Note: the PDK is modified. The flow below ran on IHP SG13G2 with a modified .lib file, in which the cells' delays, pin capacitances and power were randomly rescaled. The results are therefore not those of the original IHP SG13G2. The other PDK files (.lef, .gds, wire RC) are unchanged.

### src/rtl/pap_wb_pkg.sv
// ---------------------------------------------------------------------------
// pap_wb_pkg
//   Shared types and constants for the register-file write-back front end.
//   XLEN        : data width of results and register file words
//   REG_IDX_W   : width of a register index (x0..x31)
//   REG_COUNT   : number of architectural GP registers
//   wb_entry_t  : one buffered long-latency result {idx, data}
// ---------------------------------------------------------------------------
package pap_wb_pkg;

  localparam int XLEN      = 32;
  localparam int REG_IDX_W = 5;
  localparam int REG_COUNT = 32;

  typedef struct packed {
    logic [REG_IDX_W-1:0] idx;
    logic [XLEN-1:0]      data;
  } wb_entry_t;

endpackage

### src/rtl/wb_fifo.sv
// ---------------------------------------------------------------------------
// wb_fifo
//   Small FIFO of wb_entry_t holding long-latency results while the ALU owns
//   the register file write port.
//   clk, rst_n     : clock / asynchronous active-low reset (empties the FIFO)
//   clr            : synchronous clear (pipeline flush), wins over push/pop
//   push, push_entry : write an entry (ignored when full)
//   pop            : discard the head entry (ignored when empty)
//   head           : current head entry (valid when !empty)
//   full, empty    : occupancy flags, both derived from count only
//   count          : number of valid entries, 0..DEPTH
// ---------------------------------------------------------------------------
module wb_fifo
  import pap_wb_pkg::*;
#(
  parameter int DEPTH = 2,
  localparam int PTR_W = (DEPTH > 1) ? $clog2(DEPTH) : 1,
  localparam int CNT_W = $clog2(DEPTH + 1)
) (
  input  logic             clk,
  input  logic             rst_n,
  input  logic             clr,
  input  logic             push,
  input  wb_entry_t        push_entry,
  input  logic             pop,
  output wb_entry_t        head,
  output logic             full,
  output logic             empty,
  output logic [CNT_W-1:0] count
);

  localparam logic [CNT_W-1:0] FULL_CNT = CNT_W'(DEPTH);

  wb_entry_t        mem_q [DEPTH];
  logic [PTR_W-1:0] rd_ptr_q, rd_ptr_d;
  logic [PTR_W-1:0] wr_ptr_q, wr_ptr_d;
  logic [CNT_W-1:0] count_q, count_d;
  logic             do_push;
  logic             do_pop;

  assign full    = (count_q == FULL_CNT);
  assign empty   = (count_q == '0);
  assign count   = count_q;
  assign head    = mem_q[rd_ptr_q];
  assign do_push = push & ~full;
  assign do_pop  = pop & ~empty;

  // DEPTH is a power of two, so the pointers wrap naturally on overflow;
  // the separate count is what tells full from empty when pointers are equal.
  always_comb begin
    rd_ptr_d = rd_ptr_q;
    wr_ptr_d = wr_ptr_q;
    count_d  = count_q;
    if (clr) begin
      rd_ptr_d = '0;
      wr_ptr_d = '0;
      count_d  = '0;
    end else begin
      if (do_push) wr_ptr_d = wr_ptr_q + 1'b1;
      if (do_pop)  rd_ptr_d = rd_ptr_q + 1'b1;
      case ({do_push, do_pop})
        2'b10:   count_d = count_q + 1'b1;
        2'b01:   count_d = count_q - 1'b1;
        default: count_d = count_q;
      endcase
    end
  end

  always_ff @(posedge clk or negedge rst_n) begin
    if (!rst_n) begin
      rd_ptr_q <= '0;
      wr_ptr_q <= '0;
      count_q  <= '0;
    end else begin
      rd_ptr_q <= rd_ptr_d;
      wr_ptr_q <= wr_ptr_d;
      count_q  <= count_d;
    end
  end

  // Storage needs no reset: an entry is only ever read after it was pushed.
  always_ff @(posedge clk) begin
    if (do_push && !clr) mem_q[wr_ptr_q] <= push_entry;
  end

endmodule

### src/rtl/regfile_writeback.sv
// ---------------------------------------------------------------------------
// regfile_writeback
//   Write-side front end of the GP register file. Merges single-cycle ALU
//   results with long-latency (load / mul-div) results, drives the single
//   register file write port, and keeps a pending-write scoreboard for decode.
//   clk, rst_n        : clock / asynchronous active-low reset
//   flush             : drop buffered results, clear scoreboard, kill writes
//   alu_valid/idx/data: ALU result, always accepted, wins the write port
//   lsu_valid/idx/data, lsu_ready : long-latency result, valid/ready handshake
//   issue_valid/idx   : long-latency op issued, marks its destination busy
//   busy_mask         : bit i set while register i has a write outstanding
//   wb_en/idx/data    : registered register file write port (x0 never written)
//   XLEN must equal pap_wb_pkg::XLEN, FIFO_DEPTH a power of two >= 2.
// ---------------------------------------------------------------------------
module regfile_writeback #(
  parameter int XLEN       = 32,
  parameter int FIFO_DEPTH = 2
) (
  input  logic            clk,
  input  logic            rst_n,
  input  logic            flush,
  input  logic            alu_valid,
  input  logic [4:0]      alu_idx,
  input  logic [XLEN-1:0] alu_data,
  input  logic            lsu_valid,
  output logic            lsu_ready,
  input  logic [4:0]      lsu_idx,
  input  logic [XLEN-1:0] lsu_data,
  input  logic            issue_valid,
  input  logic [4:0]      issue_idx,
  output logic [31:0]     busy_mask,
  output logic            wb_en,
  output logic [4:0]      wb_idx,
  output logic [XLEN-1:0] wb_data
);

  import pap_wb_pkg::*;

  localparam int CNT_W = $clog2(FIFO_DEPTH + 1);

  // ---------------- long-latency buffer ----------------
  wb_entry_t        push_entry;
  wb_entry_t        fifo_head;
  logic             fifo_full;
  logic             fifo_empty;
  logic [CNT_W-1:0] fifo_count;
  logic             fifo_push;
  logic             fifo_pop;

  assign push_entry = '{idx: lsu_idx, data: lsu_data};

  // Ready depends only on occupancy so the source never sees a
  // combinational loop through lsu_valid. A full FIFO refuses even when it
  // pops that cycle.
  assign lsu_ready = ~fifo_full;
  assign fifo_push = lsu_valid & lsu_ready & ~flush;
  // The FIFO head only competes when the ALU is quiet. Because the pop
  // looks at the registered head, a freshly accepted result cannot bypass.
  assign fifo_pop  = ~flush & ~alu_valid & ~fifo_empty;

  wb_fifo #(
    .DEPTH (FIFO_DEPTH)
  ) u_fifo (
    .clk        (clk),
    .rst_n      (rst_n),
    .clr        (flush),
    .push       (fifo_push),
    .push_entry (push_entry),
    .pop        (fifo_pop),
    .head       (fifo_head),
    .full       (fifo_full),
    .empty      (fifo_empty),
    .count      (fifo_count)
  );

  // ---------------- arbiter and output register ----------------
  logic            sel_valid;
  logic [4:0]      sel_idx;
  logic [XLEN-1:0] sel_data;

  logic            wb_en_q, wb_en_d;
  logic [4:0]      wb_idx_q, wb_idx_d;
  logic [XLEN-1:0] wb_data_q, wb_data_d;

  always_comb begin
    sel_valid = 1'b0;
    sel_idx   = '0;
    sel_data  = '0;
    if (alu_valid) begin
      sel_valid = 1'b1;
      sel_idx   = alu_idx;
      sel_data  = alu_data;
    end else if (fifo_pop) begin
      sel_valid = 1'b1;
      sel_idx   = fifo_head.idx;
      sel_data  = fifo_head.data;
    end
  end

  // A result aimed at x0 still uses up its slot, but leaves the port
  // deasserted and the last idx/data on the bus untouched.
  always_comb begin
    wb_en_d   = 1'b0;
    wb_idx_d  = wb_idx_q;
    wb_data_d = wb_data_q;
    if (!flush && sel_valid && (sel_idx != '0)) begin
      wb_en_d   = 1'b1;
      wb_idx_d  = sel_idx;
      wb_data_d = sel_data;
    end
  end

  always_ff @(posedge clk or negedge rst_n) begin
    if (!rst_n) begin
      wb_en_q   <= 1'b0;
      wb_idx_q  <= '0;
      wb_data_q <= '0;
    end else begin
      wb_en_q   <= wb_en_d;
      wb_idx_q  <= wb_idx_d;
      wb_data_q <= wb_data_d;
    end
  end

  assign wb_en   = wb_en_q;
  assign wb_idx  = wb_idx_q;
  assign wb_data = wb_data_q;

  // ---------------- pending-write scoreboard ----------------
  logic [REG_COUNT-1:0] busy_q, busy_d;

  assign busy_d[0] = 1'b0;

  // Per register: flush clears, an issue sets, a pop of that register
  // clears. Set beats clear so a re-issue racing the old result stays busy.
  for (genvar gi = 1; gi < REG_COUNT; gi++) begin : g_busy
    logic set_bit;
    logic clr_bit;
    assign set_bit    = issue_valid && (issue_idx == REG_IDX_W'(gi));
    assign clr_bit    = fifo_pop && (fifo_head.idx == REG_IDX_W'(gi));
    assign busy_d[gi] = flush   ? 1'b0 :
                        set_bit ? 1'b1 :
                        clr_bit ? 1'b0 : busy_q[gi];
  end

  always_ff @(posedge clk or negedge rst_n) begin
    if (!rst_n) busy_q <= '0;
    else        busy_q <= busy_d;
  end

  assign busy_mask = busy_q;

  // ---------------- protocol checks ----------------
  // Decode must not issue to a register still in flight, unless that
  // register's result is retiring in the very same cycle.
  a_issue_not_busy : assert property (@(posedge clk) disable iff (!rst_n)
    (issue_valid && !flush && (issue_idx != '0) &&
     !(fifo_pop && (fifo_head.idx == issue_idx))) |-> !busy_q[issue_idx])
    else $error("issue to busy register x%0d", issue_idx);

  a_no_x0_write : assert property (@(posedge clk) disable iff (!rst_n)
    wb_en_q |-> (wb_idx_q != '0))
    else $error("write-back to x0");

  a_count_bound : assert property (@(posedge clk) disable iff (!rst_n)
    fifo_count <= CNT_W'(FIFO_DEPTH))
    else $error("fifo count overflow");

endmodule

### config.mk
export PLATFORM = ihp-sg13g2
export DESIGN_NAME = regfile_writeback
export DESIGN_NICKNAME = d
export VERILOG_FILES = /design/src/rtl/pap_wb_pkg.sv /design/src/rtl/wb_fifo.sv /design/src/rtl/regfile_writeback.sv
export SDC_FILE = /design/constraint.sdc
export NUM_CORES = 1
export LEC_CHECK = 0
export ABC_AREA = 1
export BUFFER_PORTS_ARGS = -buffer_cell sg13g2_buf_2
export CAP_MARGIN = 20
export CORE_ASPECT_RATIO = 0.5
export CORE_MARGIN = 35
export CORE_UTILIZATION = 50
export DETAILED_ROUTE_END_ITERATION = 10
export GPL_TIMING_DRIVEN = 0
export LIB_FILES = /design/modified/sg13g2_stdcell_typ_1p20V_25C.lib
export PLACE_DENSITY = 0.87
export SLEW_MARGIN = 20
export SYNTH_ARGS = -nofsm -noshare
export SYNTH_HDL_FRONTEND = slang
export SYNTH_HIERARCHICAL = 1
export SYNTH_SLANG_ARGS = --single-unit
### constraint.sdc
create_clock -name clk -period 1.5 [get_ports clk]
set_input_delay 0.15 -clock clk [delete_from_list [all_inputs] [get_ports clk]]
set_output_delay 0.15 -clock clk [all_outputs]
set_load 0.02 [all_outputs]
### ihp-sg13g2_excerpts/config.mk
# Some lines of ihp-sg13g2/config.mk
# The design's config.mk overrides what is set with ?=.
export DONT_USE_CELLS += \
sg13g2_lgcp_1 \
sg13g2_sighold \
sg13g2_slgcp_1 \
sg13g2_dfrbp_2
export CORE_MARGIN ?= 17.5
export PLACE_DENSITY ?= 0.65
export MIN_ROUTING_LAYER    ?= Metal2
export MAX_ROUTING_LAYER    ?= Metal5
### ihp-sg13g2_excerpts/tech.lef
# Some lines of ihp-sg13g2/lef/sg13g2_tech.lef
LAYER Metal1
  TYPE ROUTING ;
  DIRECTION HORIZONTAL ;
  PITCH 0.42 ;
  WIDTH 0.16 ;
END Metal1
LAYER Metal2
  TYPE ROUTING ;
  DIRECTION VERTICAL ;
  PITCH 0.48 ;
  WIDTH 0.20 ;
END Metal2
LAYER Metal3
  TYPE ROUTING ;
  DIRECTION HORIZONTAL ;
  PITCH 0.42 ;
  WIDTH 0.20 ;
END Metal3
LAYER Metal4
  TYPE ROUTING ;
  DIRECTION VERTICAL ;
  PITCH 0.48 ;
  WIDTH 0.20 ;
END Metal4
LAYER Metal5
  TYPE ROUTING ;
  DIRECTION HORIZONTAL ;
  PITCH 0.42 ;
  WIDTH 0.20 ;
END Metal5
# Some lines of ihp-sg13g2/lef/sg13g2_stdcell.lef
SITE CoreSite
  CLASS CORE ;
  SIZE 0.48 BY 3.78 ;
END CoreSite
### ihp-sg13g2_excerpts/setRC.tcl
# Some lines of ihp-sg13g2/setRC.tcl
# Resistance in kohm and capacitance in pF, per um of wire. Final timing uses extracted values instead.
set_layer_rc -layer Metal2 -resistance 2.53519E-03 -capacitance 1.69121E-04
set_layer_rc -layer Metal3 -resistance 1.54329E-03 -capacitance 1.82832E-04
set_layer_rc -layer Metal4 -resistance 6.31424E-04 -capacitance 1.66454E-04
set_layer_rc -layer Metal5 -resistance 6.84051E-04 -capacitance 8.57431E-05
set_wire_rc -signal -resistance 2.07259E-03 -capacitance 1.73072E-04
set_wire_rc -clock -resistance 2.48603E-03 -capacitance 1.44812E-04
### ihp-sg13g2_excerpts/modified/cells.lib
/* modified .lib (not the original values) */
/* Excerpt of the modified library that the flow read. It holds, for a selection of cell families,
   the type with the most instances after synthesis (run 1). It also covers part of the worst setup
   path after layout (run 1). Delay tables are given for some arcs of that path, cut to the rows and
   columns near its slews and loads. The other tables are samples, cut to their first index points.
   Other cells, attributes and tables are omitted. */
/* /design/modified/sg13g2_stdcell_typ_1p20V_25C.lib (modified) */
library (sg13g2_stdcell_typ_1p20V_25C) {
  delay_model : table_lookup;
  capacitive_load_unit (1,pf);
  leakage_power_unit : "1pW";
  time_unit : "1ns";
  voltage_unit : "1V";
  nom_voltage : 1.2;
  power_lut_template (POWER_7x7ds1) {
    variable_1 : input_transition_time;
    variable_2 : total_output_net_capacitance;
  }
  lu_table_template (TIMING_DELAY_7x7ds1) {
    variable_1 : input_net_transition;
    variable_2 : total_output_net_capacitance;
  }
  power_lut_template (passive_POWER_7x1ds1) {
    variable_1 : input_transition_time;
  }
  cell (sg13g2_a21oi_1) {
    area : 9.072;
    cell_leakage_power : 53.8042;
    pin (Y) {
      direction : "output";
      function : "!((A1*A2)+B1)";
      timing () {
        related_pin : "A1";
        timing_sense : negative_unate;
        timing_type : combinational;
        cell_rise (TIMING_DELAY_7x7ds1) {
          index_1 ("0.0186, 0.0966");
          index_2 ("0.001, 0.0234, 0.039");
          values ( \
            "0.0769327, 0.293073, 0.440727", \
            "0.119142, 0.346306, 0.494655" \
          );
        }
      }
    }
    pin (A1) {
      direction : "input";
      capacitance : 0.00412907;
      rise_capacitance : 0.00409071;
      fall_capacitance : 0.00416743;
    }
    pin (A2) {
      direction : "input";
      capacitance : 0.0041778;
      rise_capacitance : 0.00424127;
      fall_capacitance : 0.00411433;
    }
    pin (B1) {
      direction : "input";
      capacitance : 0.00394326;
      rise_capacitance : 0.00403986;
      fall_capacitance : 0.00384667;
    }
  }
  cell (sg13g2_and3_1) {
    area : 12.7008;
    cell_leakage_power : 73.331;
    pin (X) {
      direction : "output";
      function : "(A*B*C)";
      timing () {
        related_pin : "A";
        timing_sense : positive_unate;
        timing_type : combinational;
        cell_rise (TIMING_DELAY_7x7ds1) {
          index_1 ("0.0186, 0.0966");
          index_2 ("0.001, 0.0234, 0.039");
          values ( \
            "0.111476, 0.20523, 0.259744", \
            "0.150908, 0.245294, 0.300166" \
          );
        }
      }
    }
    pin (A) {
      direction : "input";
      capacitance : 0.00245965;
      rise_capacitance : 0.00245274;
      fall_capacitance : 0.00246655;
    }
    pin (B) {
      direction : "input";
      capacitance : 0.00243898;
      rise_capacitance : 0.00247983;
      fall_capacitance : 0.00239812;
    }
    pin (C) {
      direction : "input";
      capacitance : 0.00244681;
      rise_capacitance : 0.00249931;
      fall_capacitance : 0.0023943;
    }
  }
  cell (sg13g2_buf_1) {
    area : 7.2576;
    cell_leakage_power : 46.3331;
    pin (X) {
      direction : "output";
      function : "A";
    }
    pin (A) {
      direction : "input";
      capacitance : 0.00303294;
      rise_capacitance : 0.00307226;
      fall_capacitance : 0.00299363;
    }
  }
  cell (sg13g2_buf_2) {
    area : 9.072;
    pin (X) {
      direction : "output";
      function : "A";
      timing () {
        related_pin : "A";
        timing_sense : positive_unate;
        timing_type : combinational;
        cell_rise (TIMING_DELAY_7x7ds1) {
          index_1 ("0.0966, 0.174, 0.3294, 0.6408");
          index_2 ("0.001, 0.0468");
          values ( \
            "0.11034, 0.194373", \
            "0.138925, 0.224706", \
            "0.180295, 0.271066", \
            "0.237106, 0.339544" \
          );
        }
      }
    }
    pin (A) {
      direction : "input";
      capacitance : 0.00350981;
      rise_capacitance : 0.00356842;
      fall_capacitance : 0.0034512;
    }
  }
  cell (sg13g2_dfrbpq_1) {
    area : 48.9888;
    cell_leakage_power : 229.732;
    pin (Q) {
      direction : "output";
      function : "IQ";
    }
    pin (CLK) {
      direction : "input";
      capacitance : 0.00376676;
      rise_capacitance : 0.00403832;
      fall_capacitance : 0.00344995;
      internal_power () {
        rise_power (passive_POWER_7x1ds1) {
          index_1 ("0.0186, 0.0966");
          values ( \
            "0.00950025, 0.00916803" \
          );
        }
      }
    }
    pin (D) {
      direction : "input";
      capacitance : 0.00193068;
      rise_capacitance : 0.00191696;
      fall_capacitance : 0.00194442;
    }
    pin (RESET_B) {
      direction : "input";
      capacitance : 0.00691786;
      rise_capacitance : 0.00693136;
      fall_capacitance : 0.0069066;
    }
    ff (IQ,IQN) {
      clear : "RESET_B'";
      clocked_on : "CLK";
      next_state : "D";
    }
  }
  cell (sg13g2_dfrbpq_2) {
    area : 50.8032;
    pin (Q) {
      direction : "output";
      function : "IQ";
      timing () {
        related_pin : "CLK";
        timing_sense : non_unate;
        timing_type : rising_edge;
        cell_rise (TIMING_DELAY_7x7ds1) {
          index_1 ("0.0186, 0.0966");
          index_2 ("0.001, 0.0468, 0.078");
          values ( \
            "0.169154, 0.241637, 0.285632", \
            "0.207078, 0.279553, 0.323514" \
          );
        }
      }
    }
    pin (CLK) {
      direction : "input";
      capacitance : 0.00377952;
      rise_capacitance : 0.00405154;
      fall_capacitance : 0.00346217;
    }
    pin (D) {
      direction : "input";
      capacitance : 0.00193566;
      rise_capacitance : 0.00192213;
      fall_capacitance : 0.00194921;
    }
    pin (RESET_B) {
      direction : "input";
      capacitance : 0.00697778;
      rise_capacitance : 0.00699187;
      fall_capacitance : 0.00696604;
    }
    ff (IQ,IQN) {
      clear : "RESET_B'";
      clocked_on : "CLK";
      next_state : "D";
    }
  }
  cell (sg13g2_inv_1) {
    area : 5.4432;
    cell_leakage_power : 52.2927;
    pin (Y) {
      direction : "output";
      function : "!(A)";
    }
    pin (A) {
      direction : "input";
      capacitance : 0.00283878;
      rise_capacitance : 0.00289001;
      fall_capacitance : 0.00278755;
    }
  }
  cell (sg13g2_inv_4) {
    area : 10.8864;
    pin (Y) {
      direction : "output";
      function : "!(A)";
      timing () {
        related_pin : "A";
        timing_sense : negative_unate;
        timing_type : combinational;
        cell_fall (TIMING_DELAY_7x7ds1) {
          index_1 ("0.0186, 0.0966");
          index_2 ("0.001, 0.0936");
          values ( \
            "0.0162646, 0.0721143", \
            "0.0319803, 0.117677" \
          );
        }
      }
    }
    pin (A) {
      direction : "input";
      capacitance : 0.0111089;
      rise_capacitance : 0.0113081;
      fall_capacitance : 0.0109096;
    }
  }
  cell (sg13g2_mux2_1) {
    area : 18.144;
    cell_leakage_power : 206.925;
    pin (X) {
      direction : "output";
      function : "(!S*A0)+(S*A1)";
      timing () {
        related_pin : "A0";
        timing_sense : positive_unate;
        timing_type : combinational;
        cell_rise (TIMING_DELAY_7x7ds1) {
          index_1 ("0.0186, 0.0966");
          index_2 ("0.001, 0.0234, 0.039");
          values ( \
            "0.0730967, 0.138437, 0.179507", \
            "0.105955, 0.171603, 0.212762" \
          );
        }
      }
    }
    pin (A0) {
      direction : "input";
      capacitance : 0.00328105;
      rise_capacitance : 0.00333115;
      fall_capacitance : 0.00323093;
    }
    pin (A1) {
      direction : "input";
      capacitance : 0.00340384;
      rise_capacitance : 0.00345374;
      fall_capacitance : 0.00335394;
    }
    pin (S) {
      direction : "input";
      capacitance : 0.00595937;
      rise_capacitance : 0.00601398;
      fall_capacitance : 0.00590476;
    }
  }
  cell (sg13g2_nand2_1) {
    area : 7.2576;
    cell_leakage_power : 71.4961;
    pin (Y) {
      direction : "output";
      function : "!(A*B)";
      internal_power () {
        related_pin : "B";
        rise_power (POWER_7x7ds1) {
          index_1 ("0.0186, 0.0966");
          index_2 ("0.001, 0.0234, 0.039");
          values ( \
            "0.0020716, 0.00222829, 0.00220208", \
            "0.00190959, 0.00208372, 0.00208924" \
          );
        }
      }
    }
    pin (A) {
      direction : "input";
      capacitance : 0.00372285;
      rise_capacitance : 0.00377666;
      fall_capacitance : 0.00366904;
    }
    pin (B) {
      direction : "input";
      capacitance : 0.00384177;
      rise_capacitance : 0.00399388;
      fall_capacitance : 0.00368966;
    }
  }
  cell (sg13g2_nand2_2) {
    area : 10.8864;
    pin (Y) {
      direction : "output";
      function : "!(A*B)";
      timing () {
        related_pin : "B";
        timing_sense : negative_unate;
        timing_type : combinational;
        cell_rise (TIMING_DELAY_7x7ds1) {
          index_1 ("0.0186, 0.0966, 0.174, 0.3294");
          index_2 ("0.001, 0.0468, 0.078");
          values ( \
            "0.0233821, 0.0858085, 0.127095", \
            "0.0463341, 0.126829, 0.169375", \
            "0.0581394, 0.159644, 0.206729", \
            "0.0737771, 0.211195, 0.269952" \
          );
        }
      }
    }
    pin (A) {
      direction : "input";
      capacitance : 0.00721319;
      rise_capacitance : 0.00733264;
      fall_capacitance : 0.00709375;
    }
    pin (B) {
      direction : "input";
      capacitance : 0.00736994;
      rise_capacitance : 0.00767848;
      fall_capacitance : 0.0070614;
    }
  }
  cell (sg13g2_nor2_1) {
    area : 7.2576;
    cell_leakage_power : 53.9003;
    pin (Y) {
      direction : "output";
      function : "!(A+B)";
    }
    pin (A) {
      direction : "input";
      capacitance : 0.00349678;
      rise_capacitance : 0.00346401;
      fall_capacitance : 0.00352956;
    }
    pin (B) {
      direction : "input";
      capacitance : 0.00335692;
      rise_capacitance : 0.00344169;
      fall_capacitance : 0.00327214;
    }
  }
  cell (sg13g2_nor2_2) {
    area : 10.8864;
    pin (Y) {
      direction : "output";
      function : "!(A+B)";
      timing () {
        related_pin : "A";
        timing_sense : negative_unate;
        timing_type : combinational;
        cell_rise (TIMING_DELAY_7x7ds1) {
          index_1 ("0.0186, 0.0966");
          index_2 ("0.0234, 0.039");
          values ( \
            "0.13594, 0.193997", \
            "0.175229, 0.234305" \
          );
        }
      }
    }
    pin (A) {
      direction : "input";
      capacitance : 0.00667382;
      rise_capacitance : 0.00662124;
      fall_capacitance : 0.0067264;
    }
    pin (B) {
      direction : "input";
      capacitance : 0.00644497;
      rise_capacitance : 0.00661379;
      fall_capacitance : 0.00627614;
    }
  }
  cell (sg13g2_o21ai_1) {
    area : 9.072;
    cell_leakage_power : 81.0496;
    pin (Y) {
      direction : "output";
      function : "!((A1+A2)*B1)";
      timing () {
        related_pin : "A1";
        timing_sense : negative_unate;
        timing_type : combinational;
        cell_rise (TIMING_DELAY_7x7ds1) {
          index_1 ("0.0186, 0.0966, 0.174");
          index_2 ("0.001, 0.0234");
          values ( \
            "0.0815466, 0.272825", \
            "0.116325, 0.312359", \
            "0.138938, 0.346193" \
          );
        }
      }
      internal_power () {
        related_pin : "B1";
        rise_power (POWER_7x7ds1) {
          index_1 ("0.0186, 0.0966");
          index_2 ("0.001, 0.0234");
          values ( \
            "0.00170888, 0.00222709", \
            "0.00155412, 0.00198893" \
          );
        }
      }
    }
    pin (A1) {
      direction : "input";
      capacitance : 0.00377614;
      rise_capacitance : 0.00387988;
      fall_capacitance : 0.00367239;
    }
    pin (A2) {
      direction : "input";
      capacitance : 0.00374147;
      rise_capacitance : 0.00395084;
      fall_capacitance : 0.0035321;
    }
    pin (B1) {
      direction : "input";
      capacitance : 0.00359479;
      rise_capacitance : 0.00369557;
      fall_capacitance : 0.003494;
    }
  }
  cell (sg13g2_tiehi) {
    area : 7.2576;
    cell_leakage_power : 33.0977;
    pin (L_HI) {
      direction : "output";
      function : "1";
    }
  }
}
Results with the modified .lib:
Use of the excerpt's cells after synthesis (run 1):

Cells by type
* nand2_1: number 262, area of all instances 1901.5 um^2
* dfrbpq_1: number 147, area of all instances 7201.4 um^2
* o21ai_1: number 127, area of all instances 1152.1 um^2
* inv_1: number 103, area of all instances 560.6 um^2
* mux2_1: number 37, area of all instances 671.3 um^2
* a21oi_1: number 32, area of all instances 290.3 um^2
* buf_1: number 21, area of all instances 152.4 um^2
* nor2_1: number 10, area of all instances 72.6 um^2
* buf_2: number 8, area of all instances 72.6 um^2
* nand2_2: number 3, area of all instances 32.7 um^2
* and3_1: number 1, area of all instances 12.7 um^2
* nor2_2: number 1, area of all instances 10.9 um^2
* tiehi: number 1, area of all instances 7.3 um^2
* other types (11): number 96, area of all instances 1114.0 um^2
* all cells: number 849, area of all instances 13252.4 um^2

Slew, load and delay along the final worst setup path (run 1):

Extracted parasitics: loads include the wires, and delays are computed at the effective capacitance, not at the whole load.

* path type: reg2reg
* clock arrival at the launching flip-flop: 0.5243 ns

Arc by arc
* dfrbpq_2: pins CLK to Q, edges rise to rise, wire delay to the input 0.0000 ns, input transition 0.0410 ns, fanout 2, output load 0.0311 pF, cell delay 0.2271 ns, arrival at the output 0.7514 ns
* inv_4: pins A to Y, edges rise to fall, wire delay to the input 0.0010 ns, input transition 0.0749 ns, fanout 3, output load 0.0246 pF, cell delay 0.0471 ns, arrival at the output 0.7996 ns
* nand2_2: pins B to Y, edges fall to rise, wire delay to the input 0.0003 ns, input transition 0.0333 ns, fanout 2, output load 0.0182 pF, cell delay 0.0524 ns, arrival at the output 0.8522 ns
* inv_4: pins A to Y, edges rise to fall, wire delay to the input 0.0003 ns, input transition 0.0481 ns, fanout 2, output load 0.0207 pF, cell delay 0.0363 ns, arrival at the output 0.8888 ns
* nor2_2: pins A to Y, edges fall to rise, wire delay to the input 0.0004 ns, input transition 0.0260 ns, fanout 5, output load 0.0332 pF, cell delay 0.1758 ns, arrival at the output 1.0650 ns
* buf_2: pins A to X, edges rise to rise, wire delay to the input 0.0004 ns, input transition 0.1946 ns, fanout 1, output load 0.0133 pF, cell delay 0.1675 ns, arrival at the output 1.2329 ns
* nand3_1: pins C to Y, edges rise to fall, wire delay to the input 0.0003 ns, input transition 0.0521 ns, fanout 2, output load 0.0177 pF, cell delay 0.1624 ns, arrival at the output 1.3956 ns
* nand2_2: pins B to Y, edges fall to rise, wire delay to the input 0.0003 ns, input transition 0.1716 ns, fanout 2, output load 0.0162 pF, cell delay 0.0912 ns, arrival at the output 1.4871 ns
* nor2_2: pins A to Y, edges rise to fall, wire delay to the input 0.0003 ns, input transition 0.0668 ns, fanout 1, output load 0.0058 pF, cell delay 0.0605 ns, arrival at the output 1.5479 ns
* nand3_1: pins A to Y, edges fall to rise, wire delay to the input 0.0001 ns, input transition 0.0372 ns, fanout 2, output load 0.0187 pF, cell delay 0.0808 ns, arrival at the output 1.6288 ns
* buf_4: pins A to X, edges rise to rise, wire delay to the input 0.0002 ns, input transition 0.0910 ns, fanout 2, output load 0.0351 pF, cell delay 0.1622 ns, arrival at the output 1.7912 ns
* buf_16: pins A to X, edges rise to rise, wire delay to the input 0.0010 ns, input transition 0.0613 ns, fanout 4, output load 0.0742 pF, cell delay 0.1068 ns, arrival at the output 1.8990 ns
* buf_1: pins A to X, edges rise to rise, wire delay to the input 0.0021 ns, input transition 0.0389 ns, fanout 1, output load 0.0188 pF, cell delay 0.1304 ns, arrival at the output 2.0315 ns
* buf_8: pins A to X, edges rise to rise, wire delay to the input 0.0004 ns, input transition 0.0994 ns, fanout 5, output load 0.0374 pF, cell delay 0.1286 ns, arrival at the output 2.1605 ns
* nand3_1: pins A to Y, edges rise to fall, wire delay to the input 0.0003 ns, input transition 0.0405 ns, fanout 1, output load 0.0153 pF, cell delay 0.1329 ns, arrival at the output 2.2936 ns
* nand2_1: pins B to Y, edges fall to rise, wire delay to the input 0.0003 ns, input transition 0.1458 ns, fanout 1, output load 0.0116 pF, cell delay 0.1002 ns, arrival at the output 2.3941 ns

* data arrival time: 2.3943 ns
* required time: 1.8838 ns
* setup slack: -0.5105 ns

Results with the modified .lib:
==> impl_metrics.py, run 1 <==
metrics = {
    "final_layout": {
        "final_nets": 1415,
        "multiInputGateArea_mm2": 0.005151,
        "fill_cells": 574,
        "final-instance-count-excl-fill": 1341,
        "diodes": 0,
        "drive_gt1_share_pct": 31.54,
        "final_area_mm2": 0.02135,
        "area_delta_synth_final_pct": 61.13,
        "post-route-util_pct": 84.72,
        "seqCellArea_mm2": 0.007207,
    },
    "worst_setup_path": {
        "critical_path_class": "reg -> reg",
        "arrival_ns": 2.39,
        "required_ns": 1.88,
        "critPathMaxFanout": 5,
        "cp-start-kind": "register",
        "cp-end-kind": "register",
    },
    "routing": {
        "vias_per_cell": 7.258,
        "drt_iter0_markers": 1257,
        "dr_wl_metal4_um": 12680,
        "dr_total_vias": 9733,
        "routedLengthmetal2_um": 25000,
        "wirelength_um": 61370,
        "maxUsedRoutingLayer": "Metal5",
        "ant_nets": 0,
        "drc": 0,
        "dr_wl_metal3_um": 23200,
        "routedWlPerCell_um": 45.76,
        "drtPass1Iterations": 5,
    },
    "global_route": {
        "grt_pass1_wl_um": 70940,
        "grt_pass1_vias": 8530,
        "grt.overflow.total": 0,
        "antenna_found_initial": 0,
        "grt_use_total_pct": 11.37,
        "grt_max_degree": 17,
    },
    "sta": {
        "period_needed_ns": 2.011,
        "setup_viol": 145,
        "tightest_slew_ns": 0.5590,
        "slew_headroom_pct": 77.70,
        "post-route-period-util_pct": 134.0,
        "slew_violations": 0,
        "fin_skew_ns": 0.01544,
        "setup_slack_ns": -0.5105,
        "fmax_mhz": 497.4,
        "rsz0062_at_grt": "true",
        "hold_viol": 0,
        "drv_fanout": 1,
    },
    "outcome": {
        "violations": "max-fanout violations, negative setup slack",
        "status": "complete, but fails checks",
    },
    "floorplan": {
        "die_y_um": 185.1,
        "dieArea_mm2": 0.05558,
        "rows": 29,
        "well_tap_count": 0,
        "core_area_mm2": 0.02520,
        "initial_core_util_pct": 52.58,
        "io_pins": 156,
        "fp.dieW_um": 300.2,
    },
    "pwr": {
        "p_int_mw": 8.694,
        "ir_worst_vdd_mv": 7.137,
        "p_clk_share_pct": 36.9,
        "swShare_pct": 31.15,
        "power.density_mw_per_mm2": 591.4,
        "leakage_nw": 281.5,
        "seqPwrFrac_pct": 45.5,
        "netSwitchingPower_mw": 3.934,
        "pwr-share-comb_pct": 17.6,
    },
    "placed_design": {
        "gp_congestion": 0.5399,
        "dpl.hpwl_um": 27040,
        "port_buffers": 154,
        "dpl_cell_area_mm2": 0.01559,
        "pre_cts_slack_ns": -1.046,
        "dp_cells": 1132,
    },
    "yosys": {
        "ys_seq_area_share_pct": 54.34,
        "synth_area_leaders": "dfrbpq_1 54%, nand2_1 14%, o21ai_1 8.7%, mux2_1 5.1%, inv_1 4.2%",
        "ys_seq_elements": 147,
        "synth_area_leader_cell": "dfrbpq_1",
        "yosysWarnings": 4,
        "syn_area_per_cell_um2": 15.61,
        "synthesis.area_mm2": 0.01325,
        "synth_top_cell_area_share_pct": 54.34,
        "synthCells": 849,
        "synth_cell_types": 24,
    },
    "clocking": {
        "htree_levels": 5,
        "clock-root-buffer": "buf_8",
        "clk_pin_slew_ns": 0.04,
        "cts_tree": "built",
        "clk_latency_ns": 0.52,
        "cts_buffers": 49,
        "clock-sinks": 147,
        "clock_path_buffers": 3,
    },
    "run": {
        "maxCapViolCount": 0,
    },
    "hold_path": {
        "min_path_type": "in -> reg",
    },
}
==> logic make-up after synthesis <==
kind of cell,after synthesis,synth area share (%)
compound gates,159,10.88
other cells,2,0.1095
simple gates,351,20.47
mux,37,5.066
flops,147,54.34
buf+inv,153,9.132
==> worst max-delay path, stage by stage, from the launching register on <==
cell,delay [ns]
dfrbpq_2,0.23
inv_4,0.05
nand2_2,0.05
inv_4,0.04
nor2_2,0.18
buf_2,0.17
nand3_1,0.16
nand2_2,0.09
nor2_2,0.06
nand3_1,0.08
buf_4,0.16
buf_16,0.11
buf_1,0.13
buf_8,0.13
nand3_1,0.13
nand2_1,0.10
==> cell type report <==
| class | count | share of cell area (%) |
|---|---|---|
| Timing Repair Buffer | 361 | 24.20 |
| Clock buffer | 62 | 7.596 |
| Sequential cell | 147 | 33.75 |
| Buffer | 43 | 4.699 |
| Inverter | 106 | 3.084 |
| Tie cell | 75 | 2.549 |
| Multi-Input combinational cell | 547 | 24.12 |
==> sequential cells by signal, summed over array words and instances (netlist names) <==
signal	flops
u_fifo/count	2
busy_mask	31
wb_idx	5
wb_data	32
u_fifo/mem_q	74
u_fifo/wr_ptr_q	1
u_fifo/rd_ptr_q	1
wb_en	1
==> metal layers <==
metal	up-vias	global-route usage, %
Metal5	-	0
Metal1	3747	-
Metal2	4544	29.36
Metal4	68	2.837
Metal3	1374	15.15
==> worst paths after layout <==
kind,startpoint,endpoint,slack [ns],cells after the start
min,alu_data[10],wb_data[10],0.06,5
max reg2reg,u_fifo/count[0],wb_data[17],-0.51,15
min in group asynchronous,rst_n,wb_data[2],0.17,2
min reg2reg,wb_data[22],wb_data[22],0.32,2
max in group asynchronous,rst_n,wb_data[30],0.44,4
max,u_fifo/count[0],wb_data[17],-0.51,15
==> layout by cell type, fill, tap and decap left out, types with 58 or more instances in the layout <==
| cell | instances |
|---|---|
| buf_8 | 59 |
| nand2_2 | 73 |
| nand3_1 | 58 |
| nand2_1 | 192 |
| dfrbpq_1 | 144 |
| buf_2 | 182 |
| buf_1 | 81 |
| inv_1 | 91 |
| dlygate4sd3_1 | 71 |
| o21ai_1 | 127 |
| tiehi | 74 |
| buf_16 | 63 |
==> power groups by stage <==
stage          combinational, mW  clock [mW]  sequential [mW]
3_3_place_gp                1.26           0             5.56
2_1_floorplan              0.756           0             5.63
4_1_cts                     1.65        4.35             5.57
3_5_place_dp                1.34           0             5.59
5_1_grt                     2.31        4.76             5.75
6_report                    2.23        4.66             5.74
==> metrics by stage <==
stage               hold WS, ns  setup TNS [ns]  power, mW
floorplan                0.2480               0      6.387
global placement         0.2853          -24.47      6.820
detailed placement       0.2873          -69.69      6.930
CTS                     0.01375          -4.252      11.56
global route            0.05735          -49.39      12.82
finish                  0.05662          -40.04      12.63
==> cell usage after synthesis <==
master,number
inv_1,103
a21oi_1,32
nor3_1,5
nand3b_1,1
tiehi,1
and3_1,1
buf_16,4
dfrbpq_1,147
buf_2,8
and2_1,1
buf_8,2
inv_2,3
nand2_2,3
nor2_2,1
tielo,1
buf_4,12
nand2_1,262
nand3_1,58
nand4_1,4
mux2_1,37
nor2_1,10
buf_1,21
o21ai_1,127
nand2b_1,5
==> timing repair <==
item	in CTS	in global routing
hold buffers	71	0
setup endpoints to repair	142	144
resized for setup	139	195
setup buffers	50	37
hold endpoints to repair	110	0
pin swaps	25	56
Note: power is estimated with default switching activity, not from simulation.
==> inputs of run 2 (changes only) <==
Settings changed: CORE_UTILIZATION 50 to 56, PLACE_DENSITY 0.87 to 0.92.
Clock period 1.5 ns to 1.9 ns, I/O delays scaled along.
Results with the modified .lib:
==> impl_metrics.py, run 2 (same netlist as run 1, synthesis figures left out) <==
metrics = {
    "pwr": {
        "leakage_nw": 254.1,
        "report.power.total_mw": 9.621,
        "power.density_mw_per_mm2": 510.2,
        "ir_worst_vdd_mv": 19.17,
    },
    "global_route": {
        "grt_use_total_pct": 12.67,
        "grt_pass1_vias": 8434,
        "grt.overflow.total": 0,
        "grt_pass1_wl_um": 71650,
        "grt_max_degree": 17,
        "antenna_found_initial": 0,
    },
    "worst_setup_path": {
        "cp-start-kind": "register",
        "critical_path_class": "reg -> reg",
        "cp_cell_sequence": "inv_4 -> nand2_2 -> inv_1 -> inv_2 -> and3_2 -> nand2_2 -> inv_4 -> nand3b_1 -> buf_4 -> buf_16 -> buf_8 -> buf_16 -> buf_4 -> o21ai_1",
        "cp-end-kind": "register",
        "arrival_ns": 2.40,
        "required_ns": 2.24,
        "cp_slowest_stage_delay_ns": 0.24,
        "cpMaxStageDelayCell": "o21ai_1",
        "critPathMaxFanout": 8,
    },
    "outcome": {
        "violations": "negative hold slack, max-fanout violations, negative setup slack",
        "status": "complete, but fails checks",
    },
    "placed_design": {
        "dp_cells": 1132,
        "gp_congestion": 0.5168,
        "pre_cts_slack_ns": -0.6541,
        "port_buffers": 154,
        "dpl.hpwl_um": 27900,
    },
    "routing": {
        "dr_wl_metal4_um": 12620,
        "drtPass1Iterations": 6,
        "routedWlPerCell_um": 43.89,
        "drt_iter0_markers": 1204,
        "vias_per_cell": 7.391,
        "drc": 0,
        "dr_wl_metal3_um": 19590,
        "wirelength_um": 56090,
        "dr_total_vias": 9446,
        "ant_nets": 0,
        "routedLengthmetal2_um": 23060,
    },
    "final_layout": {
        "fill_cells": 660,
        "final_nets": 1352,
        "top_register": "u_fifo/mem_q",
        "post-route-util_pct": 81.94,
        "final_common_cell": "nand2_1",
        "drive_gt1_share_pct": 24.65,
        "diodes": 0,
        "final-instance-count-excl-fill": 1278,
        "area_delta_synth_final_pct": 42.29,
        "layout_common_cells": "247 x nand2_1, 186 x buf_2, 144 x dfrbpq_1, 127 x o21ai_1, 97 x inv_1",
        "largest_reg_flops": 74,
    },
    "hold_path": {
        "min_path_type": "in -> reg",
    },
    "floorplan": {
        "die_y_um": 178.8,
        "core_area_mm2": 0.02301,
        "fp.dieW_um": 287.6,
        "well_tap_count": 0,
        "initial_core_util_pct": 57.58,
        "io_pins": 156,
        "dieArea_mm2": 0.05141,
        "rows": 28,
    },
    "clocking": {
        "cts_buffers": 49,
        "clk_latency_ns": 0.52,
        "clock_path_buffers": 3,
        "clock-sinks": 147,
        "clk_pin_slew_ns": 0.04,
        "cts_tree": "built",
        "htree_levels": 5,
        "clock-root-buffer": "buf_8",
    },
    "sta": {
        "setup_viol": 48,
        "drv_fanout": 1,
        "setup_slack_ns": -0.1607,
        "post-route-period-util_pct": 108.5,
        "fmax_mhz": 485.3,
        "slew_headroom_pct": 78.25,
        "fin_skew_ns": 0.01639,
        "slew_violations": 0,
        "hold_viol": 1,
        "period_needed_ns": 2.061,
        "rsz0062_at_grt": "true",
        "tightest_slew_ns": 0.5452,
        "whs_ns": -0.01356,
    },
    "run": {
        "maxCapViolCount": 0,
    },
}
run 2: timing repair:
item,in CTS,in global routing
gates resized for setup,54,59
hold endpoints to repair,89,0
hold buffers,52,0
pin swaps,9,21
setup endpoints to repair,107,111
setup buffers,15,19
run 2: worst max-delay path, delay by kind of cell (launching register included):
kind                   cells  cell delay, ns
buffers and inverters      9            0.89
AND/OR/NAND/NOR            4            0.51
flip-flops                 1            0.23
AO/OA/AOI/OAI              1            0.24
run 2: through the flow:
stage	setup TNS [ns]	hold WS (ns)	instance area, um^2
3_3_place_gp	-0.0003650	0.2856	15180
5_1_grt	-2.991	-0.03439	18860
3_5_place_dp	-24.68	0.2882	15590
4_1_cts	0	0.0005727	18390
6_report	-2.267	-0.01356	18860
2_1_floorplan	0	0.2857	13780
run 2: where the power goes:
group / total (mW) / switching [mW] / internal, mW
sequential: 4.49 / 0.303 / 4.18
combinational: 1.50 / 1.02 / 0.478
clock: 3.64 / 1.59 / 2.05
total: 9.62 / 2.91 / 6.71
run 2: final cells by class:
type                    count  area (um^2)  share of cell area [%]
clock buffers              62         1622                   8.602
plain buffers              47        709.4                   3.762
inverters                 106        607.8                   3.223
tie cells                  75        544.3                   2.887
flip-flops and latches    147         7207                   38.22
multi-input cells         547         4901                   25.99
repair buffers            294         3266                   17.32
run 2: worst paths after layout:
kind | start | endpoint | slack [ns] | cells past startpoint
max in group asynchronous | rst_n | wb_data[6] | 0.84 | 4
hold reg to reg | wb_data[7] | wb_data[7] | 0.33 | 2
min in group asynchronous | rst_n | busy_mask[6] | 0.09 | 2
setup reg to reg | u_fifo/count[0] | u_fifo/mem_q[0][2] | -0.16 | 14
setup / recovery | u_fifo/count[0] | u_fifo/mem_q[0][2] | -0.16 | 14
hold / removal | alu_data[3] | wb_data[3] | -0.01 | 5
run 2: routing by layer:
layer | track usage, % | share of wire [%] | vias to the layer above
Metal1 | - | - | 3613
Metal5 | 0 | 1.5 | -
Metal3 | 15.79 | 35 | 1348
Metal2 | 32.44 | 41 | 4346
Metal4 | 4.887 | 22 | 139
==> inputs of run 3 (changes only) <==
Settings changed: CORE_ASPECT_RATIO 0.5 to 2, CORE_MARGIN 35 to 24.
Results with the modified .lib:
==> impl_metrics.py, run 3 (same netlist as run 1, synthesis figures left out) <==
metrics = {
    "outcome": {
        "status": "complete, but fails checks",
        "violations": "max-fanout violations, negative setup slack",
    },
    "final_layout": {
        "fill_cells": 785,
        "layout_common_cells": "259 x nand2_1, 187 x buf_2, 144 x dfrbpq_1, 127 x o21ai_1, 100 x inv_1",
        "area_delta_synth_final_pct": 41.31,
        "drive_gt1_share_pct": 22.73,
        "diodes": 0,
        "final_area_mm2": 0.01873,
        "post-route-util_pct": 81.55,
        "final_nets": 1350,
        "top_register": "u_fifo/mem_q",
        "final-instance-count-excl-fill": 1276,
        "final_common_cell": "nand2_1",
        "largest_reg_flops": 74,
        "seqCellArea_mm2": 0.007207,
        "multiInputGateArea_mm2": 0.004861,
    },
    "global_route": {
        "grt.overflow.total": 0,
        "grt_max_degree": 17,
        "antenna_found_initial": 0,
        "grt_pass1_vias": 7250,
        "grt_use_total_pct": 12.28,
        "grt_pass1_wl_um": 54960,
    },
    "sta": {
        "slew_headroom_pct": 75.74,
        "setup_slack_ns": -0.009641,
        "fin_skew_ns": 0.02004,
        "whs_ns": 0.01817,
        "slew_violations": 0,
        "drv_fanout": 1,
        "period_needed_ns": 1.910,
        "post-route-period-util_pct": 100.5,
        "fmax_mhz": 523.7,
        "hold_viol": 0,
        "setup_viol": 1,
        "tightest_slew_ns": 0.6082,
    },
    "worst_setup_path": {
        "r2r_cells": 14,
        "r2r_slack_ns": 0.03,
        "cp-end-kind": "register",
        "timing.rr.end": "wb_data[30]",
        "required_ns": 2.26,
        "arrival_ns": 2.27,
        "worstReg2RegStart": "u_fifo/rd_ptr_q",
        "cp-start-kind": "primary input",
        "critPathMaxFanout": 8,
        "critical_path_class": "in -> reg",
    },
    "clocking": {
        "clk_latency_ns": 0.52,
        "cts_tree": "built",
        "cts_buffers": 49,
        "clock_path_buffers": 3,
        "clk_pin_slew_ns": 0.03,
        "htree_levels": 5,
        "clock-root-buffer": "buf_8",
        "clock-sinks": 147,
    },
    "hold_path": {
        "min_from": "alu_data[4]",
        "hold_end": "wb_data[4]",
        "min_path_type": "in -> reg",
        "holdPathStages": 5,
    },
    "routing": {
        "dr_wl_metal3_um": 14250,
        "drt_iter0_markers": 685,
        "dr_total_vias": 7751,
        "dr_wl_metal4_um": 4781,
        "ant_nets": 0,
        "drc": 0,
        "maxUsedRoutingLayer": "Metal5",
        "routedLengthmetal2_um": 19360,
        "wirelength_um": 38420,
        "drtPass1Iterations": 5,
        "routedWlPerCell_um": 30.11,
        "vias_per_cell": 6.074,
    },
    "pwr": {
        "seqPwrFrac_pct": 48.5,
        "power.density_mw_per_mm2": 483.9,
        "pwr-share-comb_pct": 13.6,
        "netSwitchingPower_mw": 2.373,
        "p_clk_share_pct": 37.9,
        "leakage_nw": 241.5,
        "ir_worst_vdd_mv": 12.57,
        "swShare_pct": 26.19,
        "p_int_mw": 6.689,
    },
    "floorplan": {
        "well_tap_count": 0,
        "core_area_mm2": 0.02296,
        "io_pins": 156,
        "rows": 56,
        "initial_core_util_pct": 57.71,
        "fp.dieW_um": 156.8,
        "die_y_um": 265.6,
        "dieArea_mm2": 0.04163,
    },
    "placed_design": {
        "dpl_cell_area_mm2": 0.01559,
        "port_buffers": 154,
        "dpl.hpwl_um": 26120,
        "gp_congestion": 0.5866,
        "dp_cells": 1133,
    },
    "run": {
        "maxCapViolCount": 0,
    },
}
run 3: cell count changes in the layout (fill, tap and decap cells not counted), moves of 2 or more:
cell,delta
mux2_1,+2
buf_16,-6
buf_1,-13
inv_4,-4
mux2_2,-2
buf_4,-6
nand2_2,-12
nand2_1,+12
dlygate4sd3_1,+20
inv_1,+3
buf_8,+2
run 3: cell type report:
cell class                      count  area share [%]
Buffer                             47           3.614
Clock buffer                       62           8.662
Timing Repair Buffer              292           17.24
Tie cell                           75           2.907
Sequential cell                   147           38.48
Multi-Input combinational cell    547           25.96
Inverter                          106           3.139
run 3: worst max path at each step:
stage                               start  cells after the start                  end
final                               flush                     13  u_fifo/mem_q[1][34]
after detailed placement  u_fifo/rd_ptr_q                     14          wb_data[30]
after global routing      u_fifo/count[0]                     14          wb_data[10]
after global placement    u_fifo/rd_ptr_q                     11          wb_data[30]
after floorplan           u_fifo/rd_ptr_q                     11           wb_data[0]
after CTS                 u_fifo/rd_ptr_q                     12          wb_data[26]
run 3: power by group through the flow:
stage               registers (mW)  logic, mW  clock network (mW)
detailed placement            4.41       1.05                   0
floorplan                     4.45      0.597                   0
finish                        4.40       1.23                3.44
global placement              4.40      0.984                   0
global route                  4.43       1.34                3.58
CTS                           4.39       1.16                3.43
run 3: per-layer routing:
metal   up-vias  GRT usage, %
Metal4        6         2.493
Metal2     3537         33.16
Metal5        -             0
Metal3      587         15.67
Metal1     3621             -
run 3: critical path, stage by stage:
cell	delay (ns)
dlygate4sd3_1	0.47
buf_2	0.13
buf_4	0.11
inv_1	0.05
and3_2	0.21
nand2_2	0.08
inv_2	0.07
nand2b_1	0.10
buf_4	0.12
buf_2	0.16
buf_4	0.13
buf_1	0.22
o21ai_1	0.21
run 3: what timing repair did:
item,in CTS,in global routing
resized for setup,31,33
hold endpoints to repair,112,0
hold buffers,72,0
setup endpoints to repair,83,97
pin swaps,4,4
cloned,0,0
setup buffers,2,7
run 3: through the flow:
step / setup TNS, ns / total power, mW / setup WS, ns
after floorplan: 0 / 5.042 / 0.3208
after global placement: -0.4318 / 5.379 / -0.04517
after detailed placement: -31.61 / 5.462 / -0.7222
after CTS: 0 / 8.976 / 0.0009941
after global routing: -0.3764 / 9.343 / -0.04460
final: -0.009641 / 9.063 / -0.009641
